`src/rtl/traffic_injector_if.sv`:
```
// Valid/ready flit channel between the traffic injector and its downstream consumer.
interface traffic_injector_if #(
    parameter int DW = 32
);
    logic          valid;
    logic          ready;
    logic [DW-1:0] data;

    modport master (output valid, output data, input ready);
    modport slave  (input valid, input data, output ready);
endinterface

```
`src/rtl/traffic_injector.sv`:
```
// Flit source: emits TOTAL_FLITS tagged flits as fixed-length packets, with a
// programmable idle gap after each packet, then parks in DONE until reset.
module traffic_injector #(
    parameter int DW          = 32,
    parameter int PKT_LEN     = 4,
    parameter int GAP         = 2,
    parameter int TOTAL_FLITS = 1024
) (
    input  logic                      clk,
    input  logic                      rst,
    input  logic                      start,
    traffic_injector_if.master        bus,
    output logic                      done,
    output logic [31:0]               flit_cnt
);

    localparam int          PW       = DW - 18;
    localparam logic [7:0]  LAST_IDX = 8'(PKT_LEN - 1);
    localparam logic [7:0]  GAP_LAST = 8'(GAP - 1);
    localparam logic [31:0] TOTAL    = 32'(TOTAL_FLITS);

    typedef enum logic [1:0] {
        S_IDLE,
        S_SEND,
        S_GAP,
        S_DONE
    } state_t;

    state_t        state;
    state_t        state_nxt;
    logic [PW-1:0] pkt_id;
    logic [PW-1:0] pkt_id_nxt;
    logic [7:0]    idx;
    logic [7:0]    idx_nxt;
    logic [7:0]    gap_cnt;
    logic [7:0]    gap_cnt_nxt;
    logic [31:0]   cnt_nxt;
    logic          xfer;
    logic          pkt_last;
    logic          head;
    logic          tail;
    logic [DW-1:0] data_nxt;

    assign xfer     = (state == S_SEND) && bus.ready;
    assign pkt_last = (idx == LAST_IDX);

    always_ff @(posedge clk) begin
        if (rst) begin
            state <= S_IDLE;
        end else begin
            state <= state_nxt;
        end
    end

    always_comb begin
        state_nxt = state;
        case (state)
            S_IDLE: begin
                if (start) begin
                    state_nxt = S_SEND;
                end
            end
            S_SEND: begin
                if (xfer) begin
                    if (cnt_nxt == TOTAL) begin
                        state_nxt = S_DONE;
                    end else if (pkt_last && (GAP > 0)) begin
                        state_nxt = S_GAP;
                    end
                end
            end
            S_GAP: begin
                if (gap_cnt == GAP_LAST) begin
                    state_nxt = S_SEND;
                end
            end
            S_DONE: begin
                state_nxt = S_DONE;
            end
            default: begin
                state_nxt = S_IDLE;
            end
        endcase
    end

    // The flit is built from post-transfer counters so the register already
    // holds the next flit when valid rises or the previous one is accepted.
    always_comb begin
        cnt_nxt     = flit_cnt + 32'(xfer);
        idx_nxt     = idx;
        pkt_id_nxt  = pkt_id;
        gap_cnt_nxt = 8'd0;
        if (xfer) begin
            if (pkt_last) begin
                idx_nxt    = 8'd0;
                pkt_id_nxt = pkt_id + PW'(1);
            end else begin
                idx_nxt = idx + 8'd1;
            end
        end
        if ((state == S_GAP) && (gap_cnt != GAP_LAST)) begin
            gap_cnt_nxt = gap_cnt + 8'd1;
        end
        head     = (idx_nxt == 8'd0);
        tail     = (idx_nxt == LAST_IDX) || (cnt_nxt == TOTAL - 32'd1);
        data_nxt = {tail, head, pkt_id_nxt, cnt_nxt[15:0]};
    end

    always_ff @(posedge clk) begin
        if (rst) begin
            bus.valid <= 1'b0;
            bus.data  <= '0;
            done      <= 1'b0;
            flit_cnt  <= 32'd0;
            pkt_id    <= '0;
            idx       <= 8'd0;
            gap_cnt   <= 8'd0;
        end else begin
            bus.valid <= (state_nxt == S_SEND);
            done      <= (state_nxt == S_DONE);
            flit_cnt  <= cnt_nxt;
            pkt_id    <= pkt_id_nxt;
            idx       <= idx_nxt;
            gap_cnt   <= gap_cnt_nxt;
            if (state_nxt == S_SEND) begin
                bus.data <= data_nxt;
            end
        end
    end

endmodule

```
`src/flat_wrapper.sv`:
```
// flat-port wrapper written by rule: the top's interface ports become plain ports
module traffic_injector_flat 
#(
    parameter int DW          = 32,
    parameter int PKT_LEN     = 4,
    parameter int GAP         = 2,
    parameter int TOTAL_FLITS = 1024
)
  (clk, rst, start, done, flit_cnt, bus_valid, bus_data, bus_ready);
  traffic_injector_if #(.DW(DW)) bus_i ();
  input  logic clk;
  input  logic rst;
  input  logic start;
  output logic done;
  output logic [31:0] flit_cnt;
  output wire logic [$bits(bus_i.valid)-1:0] bus_valid;
  output wire logic [$bits(bus_i.data)-1:0] bus_data;
  input wire logic [$bits(bus_i.ready)-1:0] bus_ready;
  assign bus_valid = bus_i.valid;
  assign bus_data = bus_i.data;
  assign bus_i.ready = bus_ready;
  traffic_injector #(.DW(DW), .PKT_LEN(PKT_LEN), .GAP(GAP), .TOTAL_FLITS(TOTAL_FLITS)) u_core (.clk(clk), .rst(rst), .start(start), .bus(bus_i), .done(done), .flit_cnt(flit_cnt));
endmodule
```
`config.mk`:
```
export PLATFORM = asap7
export DESIGN_NAME = traffic_injector_flat
export DESIGN_NICKNAME = d
export VERILOG_FILES = /design/src/rtl/traffic_injector_if.sv /design/src/rtl/traffic_injector.sv /design/src/flat_wrapper.sv
export SDC_FILE = /design/constraint.sdc
export NUM_CORES = 1
export LEC_CHECK = 0
export BUFFER_PORTS_ARGS = -buffer_cell BUFx2_ASAP7_75t_R
export CAP_MARGIN = 20
export CORE_MARGIN = 0.5
export CORE_UTILIZATION = 53
export CORNER = BC
export DETAILED_ROUTE_END_ITERATION = 12
export HOLD_SLACK_MARGIN = 8.0
export PLACE_DENSITY = 0.85
export SKIP_CTS_REPAIR_TIMING = 1
export SLEW_MARGIN = 20
export SYNTH_ARGS = -nofsm -noshare
export SYNTH_HDL_FRONTEND = slang
export SYNTH_SLANG_ARGS = --single-unit
```
`constraint.sdc`:
```
# times in ps, capacitances in fF
create_clock -name clk -period 326 [get_ports clk]
set_input_delay 48.9 -clock clk [delete_from_list [all_inputs] [get_ports clk]]
set_output_delay 48.9 -clock clk [all_outputs]
set_load 10 [all_outputs]
```
# [Yosys cells after proc, flatten, opt, wreduce, memory -nomap -nowiden]
# Index checks and enable logic that the tools add are counted.
[op_classes] n_div=0 eq_ne=11 multipliers=0 reduce_logical=6 addsub=4 order_cmp=0 n_bitwise=1 n_shift=0 n_mux=10
[ops] operator="32-bit by 1-bit adder with 32-bit output" n=1
[ops] operator="32-bit by 10-bit == test with 1-bit output, second input constant" n=1
[ops] operator="32-bit by 11-bit == test with 1-bit output, second input constant" n=1
[ops] operator="14-bit two-way mux" n=2
[ops] operator="8-bit by 1-bit adder with 8-bit output, second input constant" n=2
[ops] operator="8-bit by 2-bit == test with 1-bit output, second input constant" n=2
[ops] operator="8-bit two-way mux" n=2
[ops] operator="14-bit by 1-bit adder with 14-bit output, second input constant" n=1
[ops] operator="2-bit two-way mux" n=5
[ops] operator="8-bit by 1-bit == test with 1-bit output, second input constant" n=1
[ops] operator="8-bit logical NOT" n=1
[ops] operator="8-bit by 1-bit != test with 1-bit output, second input constant" n=1
[ops] operator="2-bit one-hot mux with 4 select lines" n=1
[ops] operator="2-bit == test, second input constant" n=3
[ops] operator="2-bit by 1-bit == test with 1-bit output, second input constant" n=2
[ops] operator="1-bit logical AND" n=2
[ops] operator="2-bit logical NOT" n=1
[ops] operator="2-bit OR reduction" n=1
[ops] operator="1-bit logical OR" n=1
[ops] operator="1-bit inverter" n=1
[totals] word_cells=40 in_bits=4 out_inout_bits=66 ff_bits=98 romBits=0 latchBits=0 memories=0 mem_bits_rw=0

# [Longest topological paths before layout]
# Gate-level depths: netlist of run 1.
[logic_depth] word_depth=8 mapped_depth=11 depth_no_buf=9

# [Worst setup path before layout of run 1]
# OpenSTA, ideal clock, no wires.
[synth_timing] kind="reg-to-reg" startpoint="register u_core.flit_cnt[3]" endpoint="register u_core.bus.data[5] (netlist name)" arrival_ps=316.1 setup_slack_ps=-5.4 path_buffers=2 path_stages_with_launch=12 required_time_ps=310.7 setup_ps=15.3 period_less_slack_ps=331.4 path_cell_list="DFFHQNx1 OR4x1 OR5x1 BUFx6f OR5x1 XNOR2x2 AND3x1 AND5x1 AOI21x1 BUFx2 NAND2x1 OA211x2"
[synth_via] elab_chain_len=6
[synth_lines] element="start, declared" line_no="traffic_injector.sv:14" source="output logic [31:0] flit_cnt"
[synth_lines] element="start signal, assigned" line_no="traffic_injector.sv:121" source="flit_cnt <= cnt_nxt;"
[synth_lines] element="32-bit by 1-bit adder with 32-bit output *" line_no="traffic_injector.sv:89" source="cnt_nxt = flit_cnt + 32'(xfer);"
[synth_lines] element="32-bit by 11-bit == test with 1-bit output" line_no="traffic_injector.sv:65" source="if (cnt_nxt == TOTAL) begin"
[synth_lines] element="2-bit two-way mux" line_no="traffic_injector.sv:65"
[synth_lines] element="2-bit two-way mux" line_no="traffic_injector.sv:64" source="if (xfer) begin"
[synth_lines] element="2-bit one-hot mux with 4 select lines" line_no="traffic_injector.sv:57" source="case (state)"
[synth_lines] element="2-bit by 1-bit == test with 1-bit output" line_no="traffic_injector.sv:125" source="if (state_nxt == S_SEND) begin"
# Every way passes the cells marked *; elsewhere a longest branch is shown, timed or not.
# A chain may end at the register's enable or synchronous reset.

# [Worst setup path after layout of run 1]
[layout_timing] startpoint="register u_core.flit_cnt[5]" endpoint="register u_core.bus.data[30] (netlist name)"
[layout_via] elab_chain_len=6
[layout_lines] element="32-bit by 1-bit adder with 32-bit output" line_no="traffic_injector.sv:89"
[layout_lines] element="32-bit by 11-bit == test with 1-bit output" line_no="traffic_injector.sv:65"
[layout_lines] element="2-bit two-way mux" line_no="traffic_injector.sv:65"
[layout_lines] element="2-bit two-way mux" line_no="traffic_injector.sv:64"
[layout_lines] element="2-bit one-hot mux with 4 select lines" line_no="traffic_injector.sv:57"
[layout_lines] element="2-bit by 1-bit == test with 1-bit output" line_no="traffic_injector.sv:125"
# Every way passes these cells.

==> summary by stage, run 1 <==
Power and ir drop
The design draws 858 uW. For this design the ratio of total power to cell area is 10600 nW/um^2. The leakage power summed over all cells is 0.0560 uW. IR analysis of the VDD net gives a maximum drop of 0.00336 V.

Global routing
The first global-routing pass estimated 2130 um of wire. The M2 track demand over resource in global routing is 0.231. The largest net degree at the start of global routing is 49.

The via count of the first global-routing pass was 4755. The residual overflow from global routing is 0. The fraction of M3 tracks used by global routing is 0.235. The M4 usage is 0.0229. The global router's overall resource usage is 0.108. The most congested layer reported by global routing is M3.

Placed design
The count of port buffers added during placement is 69. The HPWL after detailed placement is 995 um. Routability-driven placement finished with a final weighted congestion of 0.545.

The cell count after placement is 703. The instance area at placement is 78.8 sq um.

Timing
Setup violations remaining at the end of the flow were counted as 0. For the pin with the worst max-slew slack, the measured transition is 80.9 ps. The final-report max-slew violation count came to 0.

The share of the clock period used by the worst path is 0.983. The final setup skew is 3.83 ps. The summed negative setup slack over all endpoints is 0 ps. The minimum clock period is 320 ps. The top achievable clock speed is 3.12 GHz. The hold violation count in the final report came to 0. The hold slack is 44.3 ps. Measured against its own limit, the worst slew margin works out to 0.747.

Synth
Synthesis inferred 98 register bits. The distinct cell type count of the synthesized netlist is 30. For this run, the number of Yosys warnings is 1. The area of the mapped netlist is 68.9 sq um. The flip-flop cell with the highest count after synthesis is DFFHQNx1.

DFFHQNx1 takes more of the synthesized area than any other cell. Each instance of the synthesized netlist takes up on average 0.131 sq um. The most frequent cell after synthesis is DFFHQNx1. After synthesis, the cell types taking the most area are DFFHQNx1 (41%), XNOR2x2 (7.0%), OA211x2 (5.4%), OR4x1 (5.2%), INVx1 (5.0%). The area share of the largest cell type after synthesis is 0.415. In the synthesized netlist the async set-or-reset flop fraction comes to 0. In the synthesized netlist, the cells that appear most often are DFFHQNx1 (98), INVx1 (79), OR4x1 (35). The sequential area share after synthesis is 0.415. Synthesis handed over a netlist of 526 instances. The synthesized netlist net count is 530.

Critical path
Along the worst path, the maximum fanout reaches 15. The critical path starts at u_core.flit_cnt[5]. For the worst setup path, the data required time is 368 ps. The endpoint class of the critical path is a flip-flop. The class of the most critical setup path is flip-flop to flip-flop.

The worst register-to-register path begins at u_core.flit_cnt[5]. The worst setup path endpoint is u_core.bus.data[30]. The worst register-to-register path ends at u_core.bus.data[30].

The setup check on the worst reg-to-reg path leaves a slack of 6 ps. The worst setup path is launched from a flip-flop. The worst path arrival time is 362 ps.

The length in cells of the worst reg-to-reg path is 10.

Clock network
After clock tree synthesis, the clock-pin slew on the worst setup and hold paths is 22 ps. The clock root buffer is BUFx4. The clock tree from TritonCTS is done. The clock tree buffer depth is 2. The clock latency on the worst-skew pair is 50 ps.

The H-tree depth is 3. The clock net sink count is 98. The number of clock buffers inserted by TritonCTS is 9.

Finish
Summing all multi-input logic gate instances after layout gives 35.1 sq um. The antenna diode count is 0. The layout cell share with drive strength beyond 1 is 0.418. The finished cells cover 80.9 sq um.

The layout overhead on the synthesized area is 17.5%. Fill cells in the final layout number 632. The finished layout holds 721 standard cells, fillers aside. In the final design database the tool counted 637 nets. The area of all sequential standard cells is 28.6 sq um.

Floorplanning
The die outline height is 12.4 um. The total die area is 154 sq um. 70 I/O pins were placed. The area of the core region is 129 sq um. The die is 12.4 um wide. The site row count is 42. The initial utilization of the core area, before any placement, comes to 0.535.

Detailed routing
The first detailed-routing pass ran for 5 iterations. The routed length per placed instance is 1.81 um. Once detail routing completed, the nets flagged for antenna violations numbered 0. The final route contains 4988 vias. In the routed layout, each cell is associated on average with a via count of 6.92.

The post-detailed-routing wire length is 1310 um. The post-route DRC violation count is 0. For this block, the initial DRC count from the detailed router was 80.

Run
The max-capacitance violation count is 0.

Outcome
The flow ran to the end, and the final reports show no timing, DRC or antenna violations.

Worst hold path
The worst hold path belongs to the class input port to flip-flop.
critical path: stages, from the launching register on:
cell	delay [ps]
DFFHQNx1	49
OR4x1	34
OR4x1	34
OR5x1	35
XNOR2x2	22
AND5x1	33
AND4x1	27
AO21x2	22
BUFx6f	17
OR2x2	17
OA211x2	19
routing by layer:
metal | vias to the layer above | wire [um]
M1 | 1986 | -
M2 | 2632 | 464
M3 | 308 | 683
M4 | 62 | 114
M5 | 0 | 44
M6 | 0 | 0
M7 | - | 0
area by class of cell:
cell class,instances,area share
multi-input combinational,329,0.433
sequential,98,0.353
timing repair buffer,116,0.117
inverter,79,0.0427
tap,84,0.0303
clock buffer,15,0.0234
through the flow:
step           utilization  setup slack (ps)
3_3_place_gp         0.612              2.67
6_report             0.629              5.53
2_1_floorplan            -              1.02
3_5_place_dp         0.612            -0.271
4_1_cts              0.627              7.07
5_1_grt              0.629            -0.531
sequential cells by signal (all words and copies together) (netlist names):
name	cells
u_core.flit_cnt	32
u_core.done	1
u_core.state	2
u_core.idx	8
u_core.gap_cnt	8
u_core.pkt_id	14
u_core.bus.data	32
u_core.bus.valid	1
report_power, final:
part / switching, uW / internal, uW
registers: 4.68 / 463
logic: 65.9 / 36.6
clock network: 148 / 140
how the worst min path moves through the flow:
stage / start / endpoint / cells past startpoint
6_report: rst / u_core.bus.data[3] / 3
3_3_place_gp: u_core.pkt_id[12] / u_core.pkt_id[12] / 2
5_1_grt: rst / u_core.flit_cnt[8] / 3
2_1_floorplan: u_core.pkt_id[12] / u_core.pkt_id[12] / 2
4_1_cts: rst / u_core.flit_cnt[8] / 3
3_5_place_dp: u_core.pkt_id[12] / u_core.pkt_id[12] / 2
cell usage in the layout (no fill, tap or decap), drive strengths merged, types with 30 or more instances in the layout:
| cell type | Yosys | layout |
|---|---|---|
| DFFHQN | 98 | 98 |
| INV | 79 | 79 |
| XNOR2 | 31 | 31 |
| OR4 | 35 | 35 |
| OA211 | 32 | 32 |
| BUF | 20 | 131 |
| OR3 | 30 | 30 |
| NOR2 | 30 | 30 |
kinds of logic after synthesis:
family / synth area share
simple gates: 0.299
buf+inv: 0.0760
flops: 0.415
compound gates: 0.102
xor+xnor: 0.107
Note: power is estimated with default switching activity, not from simulation.
==> inputs of run 2 (changes only) <==
- CORE_ASPECT_RATIO: default -> 1.75
==> run 2 against run 1 <==
  * Critical path depth rose by 2
  * Sequential power hardly changed
  * Combinational power hardly changed
  * Register-to-register slack lost 4 ps
  * Setup slack got worse by 4.0 ps
  * Maximum frequency decreased by 1.2%
  * Flip-flop and latch count did not move
  * Highest routed layer unchanged
==> summary by stage, run 2 (synthesis results as in run 1) <==
Critical path
The launching element type of the critical path is a flip-flop (unchanged). The worst path arrival time is 365 ps (was 362 ps). The endpoint class of the critical path is a flip-flop (unchanged). The critical path required time is 367 ps (was 368 ps).

The delay of the slowest critical-path stage is 44 ps (was 49 ps). The maximum fanout along the worst path came to 6 (was 15). The count of buffering cells on the critical path with inverters included is 3 (was 1). Crit path cell chain: OR4x1 -> OR5x1 -> BUFx6f -> BUFx3 -> OR5x1 -> XNOR2x2 -> AND3x1 -> AND5x1 -> AO21x2 -> BUFx6f -> OR2x2 -> OA211x2 (was OR4x1 -> OR4x1 -> OR5x1 -> XNOR2x2 -> AND5x1 -> AND4x1 -> AO21x2 -> BUFx6f -> OR2x2 -> OA211x2).

The class of the most critical setup path is flip-flop to flip-flop (unchanged). The cell with the largest stage delay on the worst path is DFFHQNx1 (unchanged). The critical path's top delay family is simple AND/OR/NAND/NOR gates (unchanged).

Run
The max-capacitance violation count is 0 (unchanged).

Finish
The layout cell share with drive strength beyond 1 was 0.437 (was 0.418). The number of nets at the end of the flow is 654 (was 637). The antenna diode count is 0 (unchanged). The layout overhead on the synthesized area came to 23.2% (was 17.5%).

Leading registers by flop count: u_core.bus.data x32, u_core.flit_cnt x32, u_core.pkt_id x14 (unchanged). Commonest cells after routing, fill and taps aside: DFFHQNx1 (97), INVx1 (79), BUFx2 (70) (was DFFHQNx1 (98), INVx1 (79), BUFx2 (70)). The summed area of non-filler cells in the final layout was 84.8 sq um (was 80.9 sq um). The leading cell type in the layout, fill and taps excluded is DFFHQNx1 (unchanged).

Floorplanning
The horizontal die dimension is 9.62 um (was 12.4 um). The effective utilization at floorplan is 0.543 (was 0.535). The number of top-level design ports was 70 (unchanged). The area of the core region is 127 sq um (was 129 sq um). The site row count is 55 (was 42). The die outline height is 16.1 um (was 12.4 um).

The total die area was 155 sq um (was 154 sq um).

Timing
The final setup skew is 3.72 ps (was 3.83 ps). The number of setup violations in the final report was 0 (unchanged). The final-report max-slew violation count is 0 (unchanged). The transition at the pin with the smallest max-transition slack is 134 ps (was 80.9 ps). The top achievable clock speed is 3.08 GHz (was 3.12 GHz). The normalized max-slew margin is 0.582 (was 0.747).

The hold violation count in the final report is 0 (unchanged). The share of the clock period used by the worst path is 0.995 (was 0.983). The minimum clock period came to 325 ps (was 320 ps).

The hold slack was 44.4 ps (was 44.3 ps). The summed negative setup slack over all endpoints is 0 ps (unchanged).

Clock network
The clock tree buffer depth is 2 (unchanged). The clock root buffer is BUFx4 (unchanged). The clock slew at the register clock pins of the worst setup and hold paths came to 22 ps (about the same). The clock tree from TritonCTS was done (unchanged). The H-tree depth was 3 (unchanged).

The clock latency on the worst-skew pair is 50 ps (about the same). The clock net sink count was 98 (unchanged). The number of clock buffers inserted by TritonCTS is 9 (unchanged).

Placed design
The instance area at placement came to 80.0 sq um (was 78.8 sq um). The weighted congestion at the end of routability-driven global placement is 0.562 (was 0.545). The final HPWL from detailed placement is 1090 um (was 995 um). The count of port buffers added during placement is 69 (unchanged).

Power and ir drop
The leakage power summed over all cells came to 0.0603 uW (was 0.0560 uW). The worst voltage drop across the vdd grid is 0.00354 V (was 0.00336 V). The power per cell area is 11400 nW/um^2 (was 10600 nW/um^2).

Detailed routing
The number of DRC violations after detailed-routing iteration 0 was 59 (was 80). The post-detailed-routing wire length was 1450 um (was 1310 um). The number of nets still failing antenna checks after routing came to 0 (unchanged).

The post-route DRC violation count is 0 (unchanged). The via count is 5108 (was 4988). The number of optimization iterations in the first detailed-route pass is 3 (was 5). The routed length per placed instance is 1.89 um (was 1.81 um). The average vias per placed instance is 6.68 (was 6.92). The M3 wire length is 853 um (was 683 um).

The M2 wire length is 422 um (was 464 um). The routed length on M4 is 110 um (was 114 um).

Global routing
The largest net degree at the start of global routing is 35 (was 49). The global-route wire length before repair is 2200 um (was 2130 um). The global router's overall resource usage is 0.112 (was 0.108).

The via count of the first global-routing pass came to 4843 (was 4755). The residual overflow from global routing was 0 (unchanged).

Worst hold path
The type of the most critical hold path was input port to flip-flop (unchanged).

Outcome
Run status: completed (unchanged).
[run 2: layout make-up]
cell class / count / area (sq um)
fillers: 600 / 41.9
multi-input cells: 329 / 35.2
flip-flops and latches: 98 / 28.6
repair buffers: 133 / 11.3
inverters: 79 / 3.46
well taps: 110 / 3.21
clock buffers: 15 / 2.73
clock inverters: 1 / 0.321
[run 2: worst register-to-register path: stages (launching register included)]
cell and delay (ps):
DFFHQNx1 44, OR4x1 28, OR5x1 30, BUFx6f 17, BUFx3 15, OR5x1 31
XNOR2x2 25, AND3x1 19, AND5x1 29, AO21x2 27, BUFx6f 19, OR2x2 15
OA211x2 19
[run 2: path summary, 6_finish.rpt]
| path | depth (start not counted) | start | end | slack, ps |
|---|---|---|---|---|
| setup / recovery | 12 | u_core.flit_cnt[3] | u_core.bus.data[22] | 1 |
| hold / removal | 3 | rst | u_core.flit_cnt[7] | 44 |
| setup reg to reg | 12 | u_core.flit_cnt[3] | u_core.bus.data[22] | 1 |
| hold reg to reg | 2 | u_core.pkt_id[12] | u_core.pkt_id[12] | 48 |
[run 2: power by group]
group	total (uW)	switching, uW	leakage [uW]	internal (uW)
Sequential	468	4.75	0.0161	463
Clock	393	160	0.00261	233
Combinational	106	66.9	0.0416	38.6
[run 2: per-stage QoR]
step	setup WS, ps	instances	utilization	power [uW]
after CTS	7.59	749	0.656	965
after global placement	2.90	733	0.632	588
after floorplan	1.02	526	-	570
after detailed placement	-2.48	733	0.632	589
final	1.49	765	0.670	966
after global routing	-2.47	765	0.670	983
[run 2: routing by layer]
| metal | global-route usage | vias to the layer above | part of all wire |
|---|---|---|---|
| M1 | - | 2020 | - |
| M2 | 0.201 | 2707 | 0.29 |
| M3 | 0.269 | 305 | 0.59 |
| M4 | 0.0232 | 76 | 0.076 |
| M5 | 0.0423 | 0 | 0.041 |
| M6 | 0 | 0 | 0 |
| M7 | 0 | - | 0 |
==> inputs of run 3 (changes only) <==
- GPL_TIMING_DRIVEN: default -> 0
==> run 3 against run 2 <==
  * The flow now finishes with violations (setup timing)
  * Cell count shrank 2.7%
  * Sequential power about the same
  * Global-route usage rose by 0.053 points
  * Sequential share of layout area rose by 1.3 points
  * Cell area fell by 3.5%
  * Setup slack got worse by 13 ps
  * Die area stayed put
  * Power decreased by 9.6%
  * Combinational power about the same
  * Core utilization decreased by 2.3 points
  * Clock power decreased by 24%
  * Via count decreased by 1.1%
  * Largest power group unchanged
==> summary by stage, run 3 (synthesis results as in run 1) <==
Global routing
The residual overflow from global routing is 0 (unchanged). The global router's overall resource usage is 0.113 (was 0.112). The largest net degree at the start of global routing is 17 (was 35). The global-route wire length before repair was 2200 um (unchanged). The via count of the first global-routing pass is 4730 (was 4843).

Critical path
The worst path arrival time is 378 ps (was 365 ps). The launching element type of the critical path was a flip-flop (unchanged). The critical path required time is 367 ps (about the same). The class of the most critical setup path is flip-flop to flip-flop (unchanged). The length in cells of the worst reg-to-reg path came to 11 (was 12). The endpoint class of the critical path is a flip-flop (unchanged). The maximum fanout along the worst path was 8 (was 6).

Timing
The final-report max-slew violation count is 0 (unchanged). The top achievable clock speed came to 2.96 GHz (was 3.08 GHz). The post-layout worst setup margin is -11.4 ps (was 1.49 ps).

The normalized max-slew margin is 0.847 (was 0.582). The transition at the pin with the smallest max-transition slack was 49.0 ps (was 134 ps). The hold violation count in the final report came to 0 (unchanged).

The final setup skew came to 3.93 ps (was 3.72 ps). The share of the clock period used by the worst path came to 1.04 (was 0.995). The number of setup violations in the final report is 23 (was 0). The minimum clock period is 337 ps (was 325 ps). Setup repair after global routing could not meet its margin everywhere.

Clock network
The clock tree from TritonCTS is done (unchanged). The clock net sink count came to 98 (unchanged). The number of clock buffers inserted by TritonCTS came to 9 (unchanged). The clock slew at the register clock pins of the worst setup and hold paths is 23 ps (was 22 ps). The clock tree buffer depth came to 2 (unchanged).

The H-tree depth was 3 (unchanged). The clock root buffer is BUFx4 (unchanged). The clock latency on the worst-skew pair is 50 ps (about the same).

Worst hold path
The instance count along the most critical hold path is 2 (was 3). The type of the most critical hold path is input port to flip-flop (unchanged).

Run
The max-capacitance violation count is 0 (unchanged).

Power and ir drop
The power per cell area is 10700 nW/um^2 (was 11400 nW/um^2). The post-layout total power was 874 uW (was 966 uW). The worst voltage drop across the vdd grid is 0.00329 V (was 0.00354 V). The leakage power summed over all cells is 0.0553 uW (was 0.0603 uW).

Finish
The layout cell share with drive strength beyond 1 was 0.435 (was 0.437). The leading cell type in the layout, fill and taps excluded is DFFHQNx1 (unchanged). Leading registers by flop count: u_core.bus.data x32, u_core.flit_cnt x32, u_core.pkt_id x14 (unchanged). Commonest cells after routing, fill and taps aside: DFFHQNx1 (90), BUFx2 (80), INVx1 (79) (was DFFHQNx1 (97), INVx1 (79), BUFx2 (70)). The non-filler instance count after layout is 744 (was 765). The antenna diode count is 0 (unchanged). The layout overhead on the synthesized area was 19.0% (was 23.2%). The number of nets at the end of the flow is 633 (was 654).

Floorplanning
The area of the core region is 127 sq um (unchanged). The horizontal die dimension came to 9.62 um (unchanged). The site row count came to 55 (unchanged).

The effective utilization at floorplan is 0.543 (unchanged). The die outline height is 16.1 um (unchanged). The total die area came to 155 sq um (unchanged). The number of top-level design ports is 70 (unchanged).

Detailed routing
The via count is 5051 (was 5108). The routed length per placed instance is 1.95 um (was 1.89 um). The post-route DRC violation count came to 0 (unchanged). The average vias per placed instance is 6.79 (was 6.68). The number of optimization iterations in the first detailed-route pass is 4 (was 3). The number of nets still failing antenna checks after routing is 0 (unchanged). The post-detailed-routing wire length is 1450 um (about the same).

The number of DRC violations after detailed-routing iteration 0 is 67 (was 59).

Placed design
The final HPWL from detailed placement is 1120 um (was 1090 um). The cell count after placement was 704 (was 733). The count of port buffers added during placement is 68 (was 69). The weighted congestion at the end of routability-driven global placement is 0.578 (was 0.562).

Outcome
Run status: complete, but fails checks (was completed). The final reports fail on setup timing.
==> run 3: power breakdown <==
part / internal [uW] / switching, uW
clock network: 137 / 160
logic: 40.1 / 68.7
registers: 463 / 5.27
==> run 3: path summary, 6_finish.rpt <==
check / start / to / slack [ps]
setup / recovery: u_core.flit_cnt[4] / u_core.bus.data[30] / -11
setup reg to reg: u_core.flit_cnt[4] / u_core.bus.data[30] / -11
hold reg to reg: u_core.pkt_id[12] / u_core.pkt_id[12] / 48
hold / removal: rst / u_core.bus.data[2] / 20
==> run 3: worst max-delay path: stages, from the launching register on <==
cell      delay, ps
DFFHQNx2         52
OR4x1            28
OR5x1            42
BUFx6f           20
OR5x1            30
XNOR2x2          25
AND3x1           20
AND5x2           31
AO21x2           25
BUFx6f           17
OR2x2            14
OA211x2          19
==> run 3: layout make-up <==
type | instances | area, sq um
clock inverters | 5 | 0.394
flip-flops and latches | 98 | 28.7
fillers | 653 | 44.8
plain buffers | 20 | 1.90
inverters | 79 | 3.46
clock buffers | 11 | 1.59
multi-input cells | 329 | 35.5
well taps | 110 | 3.21
repair buffers | 92 | 7.17
==> run 3: routing by layer <==
layer  up-vias  track usage  routed length, um
M5           0       0.0391                 56
M2        2725        0.202                435
M7           -            0                  0
M1        1978            -                  -
M4          61       0.0224                101
M6           0            0                  0
M3         287        0.274                858
==> run 3: through the flow <==
step | hold WS [ps] | utilization | area (sq um) | setup slack, ps | setup TNS [ps]
final | 20.2 | 0.646 | 81.9 | -11.4 | -204
after global routing | 19.0 | 0.646 | 81.9 | -13.6 | -283
after CTS | 18.9 | 0.624 | 79.0 | -21.7 | -445
after detailed placement | 47.0 | 0.608 | 77.0 | -32.3 | -806
after global placement | 46.4 | 0.608 | 77.0 | -31.5 | -770
after floorplan | 45.3 | - | 68.9 | 1.02 | 0
